$ cat config.mk
export PLATFORM = asap7
export DESIGN_NAME = rd_pkt_sender_flat
export DESIGN_NICKNAME = d
export VERILOG_FILES = /design/src/rtl/rd_pkt_sender_if.sv /design/src/rtl/rd_pkt_sender.sv /design/src/flat_wrapper.sv
export SDC_FILE = /design/constraint.sdc
export NUM_CORES = 1
export LEC_CHECK = 0
export BUFFER_PORTS_ARGS = -buffer_cell BUFx2_ASAP7_75t_R
export CAP_MARGIN = 20
export CORE_MARGIN = 0.5
export CORE_UTILIZATION = 48
export CORNER = TC
export CTS_BUF_LIST = BUFx8_ASAP7_75t_R BUFx16f_ASAP7_75t_R
export DETAILED_ROUTE_END_ITERATION = 12
export GPL_TIMING_DRIVEN = 0
export PLACE_DENSITY = 0.83
export SLEW_MARGIN = 20
export SYNTH_ARGS = -nofsm -noshare
export SYNTH_HDL_FRONTEND = slang
export SYNTH_SLANG_ARGS = --single-unit
$ cat constraint.sdc
# times in ps, capacitances in fF
create_clock -name clk -period 275 [get_ports clk]
set_clock_uncertainty 20 [all_clocks]
set_input_delay 0 -clock clk [delete_from_list [all_inputs] [get_ports clk]]
set_output_delay 0 -clock clk [all_outputs]
set_load 1 [all_outputs]
$ cat src/rtl/rd_pkt_sender_if.sv
// Descriptor, SRAM read and output-stream signals of one rd_pkt_sender port.
// master = the sender itself; slave = arbiter, SRAM and downstream port.
interface rd_pkt_sender_if #(
   parameter int data_width     = 64,
   parameter int address_width  = 12,
   parameter int des_port_width = 7,
   parameter int priority_width = 3
);
   logic                      desc_vld;
   logic                      desc_rdy;
   logic [address_width-1:0]  desc_addr;
   logic [des_port_width-1:0] desc_len;
   logic [priority_width-1:0] desc_pri;

   logic                      rd_request;
   logic [address_width-1:0]  address_read;
   logic                      rd_grant;
   logic [data_width-1:0]     data_read;

   logic                      rd_sop;
   logic                      rd_eop;
   logic                      rd_vld;
   logic [data_width-1:0]     rd_data;

   logic                      pkt_done;
   logic [address_width-1:0]  done_addr;
   logic [des_port_width-1:0] done_len;
   logic [priority_width-1:0] done_pri;
   logic                      busy;

   modport master (
      input  desc_vld, desc_addr, desc_len, desc_pri, rd_grant, data_read,
      output desc_rdy, rd_request, address_read, rd_sop, rd_eop, rd_vld, rd_data,
             pkt_done, done_addr, done_len, done_pri, busy
   );

   modport slave (
      output desc_vld, desc_addr, desc_len, desc_pri, rd_grant, data_read,
      input  desc_rdy, rd_request, address_read, rd_sop, rd_eop, rd_vld, rd_data,
             pkt_done, done_addr, done_len, done_pri, busy
   );
endinterface

$ cat src/rtl/rd_pkt_sender.sv
// Per-port read-side packet sender: fetches one packet's words from shared SRAM
// through a granted request, streams them out with sop/eop and reports completion.
module rd_pkt_sender #(
   parameter int data_width     = 64,
   parameter int address_width  = 12,
   parameter int des_port_width = 7,
   parameter int priority_width = 3,
   parameter int rd_lat         = 1
) (
   input logic            clk,
   input logic            rst_n,
   rd_pkt_sender_if.master bus
);

   localparam int LAST = rd_lat - 1;
   localparam logic [des_port_width-1:0] LEN_ONE = des_port_width'(1);

   typedef enum logic [1:0] {IDLE, FETCH, DRAIN} state_t;

   state_t state, state_nxt;

   logic [address_width-1:0]  base_addr, cur_addr;
   logic [des_port_width-1:0] base_len, remaining, len_eff;
   logic [priority_width-1:0] base_pri;
   logic                      first_word;

   logic [rd_lat-1:0] pipe_vld, pipe_sop, pipe_eop;

   logic                      out_vld, out_sop, out_eop, done_q;
   logic [data_width-1:0]     out_data;
   logic [address_width-1:0]  done_addr_q;
   logic [des_port_width-1:0] done_len_q;
   logic [priority_width-1:0] done_pri_q;

   logic accept, fire;

   assign len_eff = (bus.desc_len == '0) ? LEN_ONE : bus.desc_len;
   assign accept  = (state == IDLE)  && bus.desc_vld;
   assign fire    = (state == FETCH) && bus.rd_grant;

   // NOTE: always_comb assigns every output a default first, so no path can infer a latch.
   always_comb begin
      state_nxt = state;
      unique case (state)
         IDLE:    if (bus.desc_vld) state_nxt = FETCH;
         FETCH:   if (bus.rd_grant && remaining == LEN_ONE) state_nxt = DRAIN;
         DRAIN:   if (out_vld && out_eop) state_nxt = IDLE;
         default: state_nxt = IDLE;
      endcase
   end

   // NOTE: sequential state uses non-blocking assignments so every register samples pre-edge values.
   always_ff @(posedge clk or negedge rst_n) begin
      if (!rst_n) state <= IDLE;
      else        state <= state_nxt;
   end

   always_ff @(posedge clk or negedge rst_n) begin
      if (!rst_n) begin
         base_addr  <= '0;
         base_len   <= '0;
         base_pri   <= '0;
         cur_addr   <= '0;
         remaining  <= '0;
         first_word <= 1'b0;
      end else if (accept) begin
         base_addr  <= bus.desc_addr;
         base_len   <= len_eff;
         base_pri   <= bus.desc_pri;
         cur_addr   <= bus.desc_addr;
         remaining  <= len_eff;
         first_word <= 1'b1;
      end else if (fire) begin
         cur_addr   <= cur_addr + 1'b1;
         remaining  <= remaining - LEN_ONE;
         first_word <= 1'b0;
      end
   end

   // Token shift mirrors the SRAM latency so data_read is sampled exactly when valid.
   always_ff @(posedge clk or negedge rst_n) begin
      if (!rst_n) begin
         pipe_vld <= '0;
         pipe_sop <= '0;
         pipe_eop <= '0;
      end else begin
         pipe_vld[0] <= fire;
         pipe_sop[0] <= fire && first_word;
         pipe_eop[0] <= fire && (remaining == LEN_ONE);
         for (int i = 1; i < rd_lat; i++) begin
            pipe_vld[i] <= pipe_vld[i-1];
            pipe_sop[i] <= pipe_sop[i-1];
            pipe_eop[i] <= pipe_eop[i-1];
         end
      end
   end

   always_ff @(posedge clk or negedge rst_n) begin
      if (!rst_n) begin
         out_vld     <= 1'b0;
         out_sop     <= 1'b0;
         out_eop     <= 1'b0;
         out_data    <= '0;
         done_q      <= 1'b0;
         done_addr_q <= '0;
         done_len_q  <= '0;
         done_pri_q  <= '0;
      end else begin
         out_vld <= pipe_vld[LAST];
         out_sop <= pipe_vld[LAST] && pipe_sop[LAST];
         out_eop <= pipe_vld[LAST] && pipe_eop[LAST];
         done_q  <= pipe_vld[LAST] && pipe_eop[LAST];
         if (pipe_vld[LAST]) out_data <= bus.data_read;
         if (pipe_vld[LAST] && pipe_eop[LAST]) begin
            done_addr_q <= base_addr;
            done_len_q  <= base_len;
            done_pri_q  <= base_pri;
         end
      end
   end

   assign bus.desc_rdy     = (state == IDLE);
   assign bus.busy         = (state != IDLE);
   assign bus.rd_request   = (state == FETCH);
   assign bus.address_read = (state == FETCH) ? cur_addr : '0;
   assign bus.rd_vld       = out_vld;
   assign bus.rd_sop       = out_sop;
   assign bus.rd_eop       = out_eop;
   assign bus.rd_data      = out_data;
   assign bus.pkt_done     = done_q;
   assign bus.done_addr    = done_addr_q;
   assign bus.done_len     = done_len_q;
   assign bus.done_pri     = done_pri_q;

endmodule
$ cat src/flat_wrapper.sv
// flat-port wrapper written by rule: the top's interface ports become plain ports
module rd_pkt_sender_flat 
#(
   parameter int data_width     = 64,
   parameter int address_width  = 12,
   parameter int des_port_width = 7,
   parameter int priority_width = 3,
   parameter int rd_lat         = 1
)
  (clk, rst_n, bus_desc_vld, bus_desc_addr, bus_desc_len, bus_desc_pri, bus_rd_grant, bus_data_read, bus_desc_rdy, bus_rd_request, bus_address_read, bus_rd_sop, bus_rd_eop, bus_rd_vld, bus_rd_data, bus_pkt_done, bus_done_addr, bus_done_len, bus_done_pri, bus_busy);
  rd_pkt_sender_if #(.data_width(data_width), .address_width(address_width), .des_port_width(des_port_width), .priority_width(priority_width)) bus_i ();
  input logic clk;
  input logic rst_n;
  input wire logic [$bits(bus_i.desc_vld)-1:0] bus_desc_vld;
  input wire logic [$bits(bus_i.desc_addr)-1:0] bus_desc_addr;
  input wire logic [$bits(bus_i.desc_len)-1:0] bus_desc_len;
  input wire logic [$bits(bus_i.desc_pri)-1:0] bus_desc_pri;
  input wire logic [$bits(bus_i.rd_grant)-1:0] bus_rd_grant;
  input wire logic [$bits(bus_i.data_read)-1:0] bus_data_read;
  output wire logic [$bits(bus_i.desc_rdy)-1:0] bus_desc_rdy;
  output wire logic [$bits(bus_i.rd_request)-1:0] bus_rd_request;
  output wire logic [$bits(bus_i.address_read)-1:0] bus_address_read;
  output wire logic [$bits(bus_i.rd_sop)-1:0] bus_rd_sop;
  output wire logic [$bits(bus_i.rd_eop)-1:0] bus_rd_eop;
  output wire logic [$bits(bus_i.rd_vld)-1:0] bus_rd_vld;
  output wire logic [$bits(bus_i.rd_data)-1:0] bus_rd_data;
  output wire logic [$bits(bus_i.pkt_done)-1:0] bus_pkt_done;
  output wire logic [$bits(bus_i.done_addr)-1:0] bus_done_addr;
  output wire logic [$bits(bus_i.done_len)-1:0] bus_done_len;
  output wire logic [$bits(bus_i.done_pri)-1:0] bus_done_pri;
  output wire logic [$bits(bus_i.busy)-1:0] bus_busy;
  assign bus_i.desc_vld = bus_desc_vld;
  assign bus_i.desc_addr = bus_desc_addr;
  assign bus_i.desc_len = bus_desc_len;
  assign bus_i.desc_pri = bus_desc_pri;
  assign bus_i.rd_grant = bus_rd_grant;
  assign bus_i.data_read = bus_data_read;
  assign bus_desc_rdy = bus_i.desc_rdy;
  assign bus_rd_request = bus_i.rd_request;
  assign bus_address_read = bus_i.address_read;
  assign bus_rd_sop = bus_i.rd_sop;
  assign bus_rd_eop = bus_i.rd_eop;
  assign bus_rd_vld = bus_i.rd_vld;
  assign bus_rd_data = bus_i.rd_data;
  assign bus_pkt_done = bus_i.pkt_done;
  assign bus_done_addr = bus_i.done_addr;
  assign bus_done_len = bus_i.done_len;
  assign bus_done_pri = bus_i.done_pri;
  assign bus_busy = bus_i.busy;
  rd_pkt_sender #(.data_width(data_width), .address_width(address_width), .des_port_width(des_port_width), .priority_width(priority_width), .rd_lat(rd_lat)) u_core (.clk(clk), .rst_n(rst_n), .bus(bus_i));
endmodule
==> results of run 1 <==
[layout by cell type (no fill, tap or decap), types with 2 or more instances in the layout]
master	count
AO221x1	4
AOI211x1	2
BUFx2	652
AND2x2	70
BUFx16f	16
OR4x1	4
BUFx4f	3
INVx2	5
OR5x1	2
OA211x2	5
NAND2x1	29
NOR2x1	33
AND4x1	5
INVx4	4
DFFASRHQNx1	136
OR3x1	5
INVx1	109
AND5x1	3
AO21x1	94
NAND2x2	2
BUFx6f	5
AO222x2	2
INVx3	3
OA21x2	26
AO32x1	6
OAI21x1	6
BUFx3	18
AND3x1	8
BUFx8	5
TIEHIx1	136
OR2x2	2
BUFx24	2
[through the flow]
step / area [sq um] / setup TNS, ps / cells
after floorplan: 95.5 / -3.58 / 737
after global placement: 113 / -48.4 / 1031
after detailed placement: 113 / -47.7 / 1033
after CTS: 137 / 0 / 1287
after global routing: 154 / -33.2 / 1516
final: 154 / -8.65 / 1516
[state kept, by name (all words and copies together) (netlist names), 2 cells and up]
name and cells:
u_core.base_pri 3, u_core.bus.rd_data 64, u_core.bus.done_len 7, u_core.state 2
u_core.remaining 7, u_core.base_len 7, u_core.cur_addr 12, u_core.bus.done_addr 12
u_core.base_addr 12, u_core.bus.done_pri 3
[power breakdown]
part | total (mW) | switching, mW | internal, mW
Combinational | 1.43 | 0.662 | 0.763
Sequential | 1.06 | 0.150 | 0.908
Clock | 0.755 | 0.281 | 0.474
Total | 3.24 | 1.09 | 2.15
[cell type report]
type | instances | area share (%)
clock buffer | 21 | 3.89
tie | 136 | 3.85
sequential | 136 | 33.4
buffer | 35 | 1.98
multi-input combinational | 319 | 20.0
inverter | 112 | 3.22
clock inverter | 11 | 0.567
timing repair buffer | 646 | 31.2
tap | 100 | 1.89
[kinds of logic after synthesis]
| logic type | Yosys count | synth area share, % |
|---|---|---|
| compound gates | 150 | 16.8 |
| buf+inv | 147 | 8.43 |
| other cells | 1 | 0.0488 |
| simple gates | 167 | 17.0 |
| flops | 136 | 57.5 |
| xor+xnor | 1 | 0.179 |
[routing by layer]
layer	routed length [um]	track usage (%)
M6	0	0
M5	171	3.76
M4	540	4.60
M7	0	0
M2	864	31.5
M3	1710	30.9
[tightest hold or removal path: stages]
cell and delay [ps]:
BUFx2 15, BUFx2 17, BUFx2 17, BUFx2 17, BUFx2 17, AND2x2 20
AO31x2 13
[what timing repair did]
action / 4_1_cts / 5_1_grt
hold buffers: 215 / 225
cloned: 1 / 0
endpoints found under the hold margin: 213 / 110
setup buffers: 6 / 4
resized for setup: 9 / 18
setup endpoints to repair: 31 / 35
pin swaps: 2 / 2
[worst paths after layout]
kind                             startpoint                      to  slack (ps)  depth (start not counted)
max                         u_core.state[1]     bus_address_read[6]          -3                          5
max reg2reg                 u_core.state[1]     u_core.remaining[5]          -1                          6
max in group asynchronous             rst_n         u_core.pipe_eop          45                          8
min reg2reg                 u_core.pipe_sop       u_core.bus.rd_sop          29                          1
min in group asynchronous             rst_n  u_core.bus.rd_data[17]          12                          6
min                        bus_desc_addr[9]      u_core.cur_addr[9]           1                          7
==> impl_metrics.py, run 1 <==
metrics = {
    "setup_path": {
        "crit_type": "register to output pin",
        "crit_chain": "BUFx6f, BUFx6f, NAND2x2, NOR2x1, BUFx3",
        "critPathRequiredTime_ps": 255,
        "crit_top_cell": "BUFx6f",
        "cpPeakStageDelay_ps": 72,
        "critPathMaxFanout": 7,
        "start_kind": "register",
        "cp.buffers_inverters": 3,
        "crit_arrival_ps": 258,
        "crit_family": "buffers and inverters",
        "cpMaxStageDelayCell": "DFFASRHQNx1",
        "critPathCaptureType": "output pin",
    },
    "sta": {
        "timing.hold.ws_ps": 1.11,
        "min_period_ps": 278,
        "fin_crit_sh_pct": 101,
        "rsz0062_at_grt": "yes",
        "worst_pin_slew_ps": 179,
        "fmax_mhz": 3600,
        "final_max_slew_viol_count": 0,
        "setup_viol": 4,
        "setup_ws_ps": -3.04,
        "relSlewSlack_pct": 44.0,
        "hold_violations": 0,
    },
    "detailed_routing": {
        "drcViolationCount": 0,
        "via_per_inst": 6.46,
        "drtIter0Drc": 284,
        "drt-total-wl_um": 3290,
        "wl_per_cell_um": 2.17,
        "vias": 9796,
        "dr.pass1.iters": 3,
        "ant_nets": 0,
    },
    "clocking": {
        "cts_htree_levels": 4,
        "cts_tree": "built",
        "cts_num_sinks": 136,
        "ctsRootBufferMaster": "BUFx8",
        "cts_buffers": 17,
        "clk_pin_slew_worst_paths_ps": 13,
        "cts.path.max_buffers": 2,
        "clk_latency_ps": 80,
    },
    "yosys": {
        "yosysMostFrequentCell": "DFFASRHQNx1",
        "ys_top_cells_by_count": "DFFASRHQNx1, INVx1, AO21x1, AND2x2, NOR2x1",
        "ys_ff_latch": 136,
        "synth_area_leaders": "DFFASRHQNx1, AO21x1, AND2x2",
        "syn_inst": 602,
        "netlist_area_sq_um": 89.6,
        "synthFlopType": "DFFASRHQNx1",
        "synth_top_cell_by_area": "DFFASRHQNx1",
        "yosysWarnings": 1,
        "synthArstFlopShare_pct": 100,
        "ys_types": 35,
        "synth_top_area_share_pct": 57.5,
        "syn_area_per_cell_sq_um": 0.149,
        "ys_seq_area_share_pct": 57.5,
    },
    "floorplanning": {
        "row_count": 50,
        "die_h_um": 14.7,
        "die_w_um": 14.7,
        "io_pins": 195,
        "initial_core_util_pct": 48.8,
        "coreArea_sq_um": 184,
        "die_area_sq_um": 215,
    },
    "global_routing": {
        "overflow": 0,
        "grt_first_pass_wirelength_um": 3870,
        "grt_pass1_vias": 7608,
        "grt_max_degree": 56,
        "gr-usage-all-layers_pct": 14.5,
    },
    "power_and_ir_drop": {
        "p_leak_nw": 116,
        "power.total_mw": 3.24,
        "vdd_drop_max_mv": 7.85,
        "p_per_area_nw_per_um2": 21000,
    },
    "final_layout": {
        "seqCellArea_sq_um": 51.6,
        "diodes": 0,
        "nNetsFinal": 1493,
        "multi_input_area_sq_um": 30.9,
        "areaGrowthSynthToFinish_pct": 72.2,
        "n_fill_cell": 638,
        "utilization_pct": 84.0,
        "final_layout_size_suffix_gt1_share_pct": 58.7,
    },
    "placed_design": {
        "gp_congestion": 0.565,
        "io_buffers": 194,
        "place.detailed.hpwl_um": 1430,
        "pre_cts_ws_ps": -13.4,
    },
    "outcome": {
        "failed_checks": "setup timing",
        "status": "finished with violations",
    },
    "min_path": {
        "hold_class": "primary input to register",
    },
    "job": {
        "cap_violations": 0,
    },
}
(Power assumes the default switching activity.)
==> inputs of run 2 (changes only) <==
--- a/config.mk
+++ b/config.mk
@@ -7,6 +7,7 @@
 export LEC_CHECK = 0
 export BUFFER_PORTS_ARGS = -buffer_cell BUFx2_ASAP7_75t_R
 export CAP_MARGIN = 20
+export CORE_ASPECT_RATIO = 1.4
 export CORE_MARGIN = 0.5
 export CORE_UTILIZATION = 48
 export CORNER = TC
==> run 2 against run 1 <==
- the flow still finishes with violations (setup timing)
- clock-buffer cell count shrank 1
- maximum frequency is 0.29% lower
- non-clock buffer count unchanged
- hold slack better by 0.78 ps
- sequential share of layout area hardly changed
- wire length decreased by 9.8%
- flip-flop and latch count unchanged
- register-to-register slack worse by 3 ps
- cell count is 1.1% higher
- largest cell class unchanged
==> impl_metrics.py, run 2 (synthesis gave the netlist of run 1 again) <==
metrics = {
    "setup_path": {
        "critPathCaptureType": "register",
        "crit_type": "register to register",
        "startpoint": "u_core.cur_addr[1]",
        "reg2reg_depth": 5,
        "r2r-end": "u_core.cur_addr[8]",
        "reg2reg_from": "u_core.cur_addr[1]",
        "critPathMaxFanout": 8,
        "crit_arrival_ps": 312,
        "r2r_slack_ps": -4,
        "critPathRequiredTime_ps": 308,
        "start_kind": "register",
        "crit_end": "u_core.cur_addr[8]",
    },
    "final_layout": {
        "diodes": 0,
        "n_fill_cell": 604,
        "nNetsFinal": 1493,
        "multi_input_area_sq_um": 30.9,
        "utilization_pct": 84.2,
        "seqCellArea_sq_um": 51.6,
        "final_layout_size_suffix_gt1_share_pct": 58.5,
        "largest_reg_flops": 64,
        "final_cells": 1532,
        "areaGrowthSynthToFinish_pct": 72.2,
        "layout_common_cells": "BUFx2, DFFASRHQNx1, TIEHIx1",
        "final_common_cell": "BUFx2",
    },
    "power_and_ir_drop": {
        "swShare_pct": 32.9,
        "power.total_mw": 3.19,
        "internal_power_mw": 2.14,
        "vdd_drop_max_mv": 6.81,
        "power_frac_seq_pct": 33.0,
        "p_leak_nw": 115,
        "clkPwrFrac_pct": 22.5,
        "p_sw_mw": 1.05,
        "p_per_area_nw_per_um2": 20700,
        "combinationalPowerShare_pct": 44.5,
    },
    "sta": {
        "setup_viol": 3,
        "relSlewSlack_pct": 27.7,
        "fmax_mhz": 3590,
        "timing.hold.ws_ps": 1.89,
        "rsz0062_at_grt": "yes",
        "hold_violations": 0,
        "min_period_ps": 279,
        "worst_pin_slew_ps": 231,
        "final_max_slew_viol_count": 0,
        "setup_ws_ps": -3.86,
        "fin_crit_sh_pct": 101,
    },
    "clocking": {
        "clk_latency_ps": 77,
        "clk_pin_slew_worst_paths_ps": 12,
        "cts.path.max_buffers": 2,
        "cts_htree_levels": 4,
        "cts_buffers": 17,
        "ctsRootBufferMaster": "BUFx8",
        "cts_tree": "built",
        "cts_num_sinks": 136,
    },
    "floorplanning": {
        "die_w_um": 12.5,
        "io_pins": 195,
        "die_area_sq_um": 215,
        "coreArea_sq_um": 183,
        "initial_core_util_pct": 48.9,
        "row_count": 59,
        "die_h_um": 17.2,
    },
    "detailed_routing": {
        "via_per_inst": 6.13,
        "ant_nets": 0,
        "drt-total-wl_um": 2970,
        "wl_per_cell_um": 1.94,
        "drcViolationCount": 0,
        "vias": 9391,
        "drtIter0Drc": 173,
        "dr.pass1.iters": 4,
    },
    "min_path": {
        "hold_class": "primary input to register",
        "min-delay-start": "bus_desc_vld",
    },
    "global_routing": {
        "overflow": 0,
        "gr-usage-all-layers_pct": 13.4,
        "grt_first_pass_wirelength_um": 3750,
        "grt_max_degree": 50,
        "grt_pass1_vias": 7837,
    },
    "job": {
        "cap_violations": 0,
    },
    "placed_design": {
        "place.detailed.hpwl_um": 1450,
        "gp_congestion": 0.559,
        "placed_cells": 1051,
        "io_buffers": 194,
    },
    "outcome": {
        "failed_checks": "setup timing",
        "status": "finished with violations",
    },
}
==> run 2: changes by cell type in the layout (fill, tap and decap cells not counted) <==
cell / previous run / this run
BUFx8: 5 / 4
INVx1: 109 / 111
BUFx6f: 5 / 4
BUFx4f: 3 / 2
INVx4: 4 / 1
BUFx3: 18 / 16
INVx3: 3 / 4
BUFx2: 652 / 656
INVx6: 1 / 0
==> run 2: what timing repair did <==
item                       in CTS  in global routing
setup buffers                   6                  4
resized for setup              14                  7
hold endpoints to repair      206                109
pin swaps                       2                  2
cloned                          1                  0
hold buffers                  218                222
setup endpoints to repair      40                 33
==> run 2: worst min-delay path by stage <==
| stage | to | slack, ps | depth (start not counted) |
|---|---|---|---|
| floorplan | u_core.base_addr[0] | -41 | 0 |
| global placement | u_core.bus.rd_data[63] | 3 | 2 |
| detailed placement | u_core.cur_addr[2] | -2 | 1 |
| CTS | u_core.base_len[4] | -73 | 2 |
| global route | u_core.cur_addr[11] | 1 | 6 |
| finish | u_core.cur_addr[11] | 2 | 6 |
==> run 2: metal layers <==
layer | global-route usage (%) | up-vias | wire (um)
M7 | 0 | - | 0
M2 | 25.9 | 4916 | 788
M5 | 4.07 | 0 | 181
M3 | 31.3 | 911 | 1690
M6 | 0 | 0 | 0
M4 | 3.58 | 190 | 305
M1 | - | 3374 | -
==> run 2: final cells by class <==
class,count,share of cell area (%)
Inverter,112,3.21
Clock inverter,10,0.435
Tie cell,136,3.86
Sequential cell,136,33.4
Multi-Input combinational cell,319,20.0
Clock buffer,20,3.78
Buffer,35,1.95
Tap cell,118,2.23
Timing Repair Buffer,646,31.1
==> run 2: power by group through the flow <==
| stage | combinational [mW] | sequential [mW] | clock, mW |
|---|---|---|---|
| after global routing | 1.47 | 1.06 | 0.737 |
| after CTS | 1.29 | 1.04 | 0.719 |
| final | 1.42 | 1.05 | 0.718 |
| after detailed placement | 1.10 | 1.05 | 0 |
| after floorplan | 0.766 | 1.04 | 0 |
| after global placement | 1.08 | 1.05 | 0 |
==> run 2: stage by stage <==
stage          worst slack (ps)  instance area [sq um]  TNS (ps)
2_1_floorplan             -1.23                   95.5     -3.58
3_3_place_gp              -15.5                    113     -98.5
3_5_place_dp              -13.4                    114     -70.7
4_1_cts                   0.725                    138         0
5_1_grt                   -8.04                    154     -58.0
6_report                  -3.86                    154     -8.03
==> run 2: critical path: stages, from the launching register on <==
cell and delay (ps):
DFFASRHQNx1 65, OR5x1 51, BUFx6f 25, OR4x1 40
OA211x2 35, AOI211x1 18
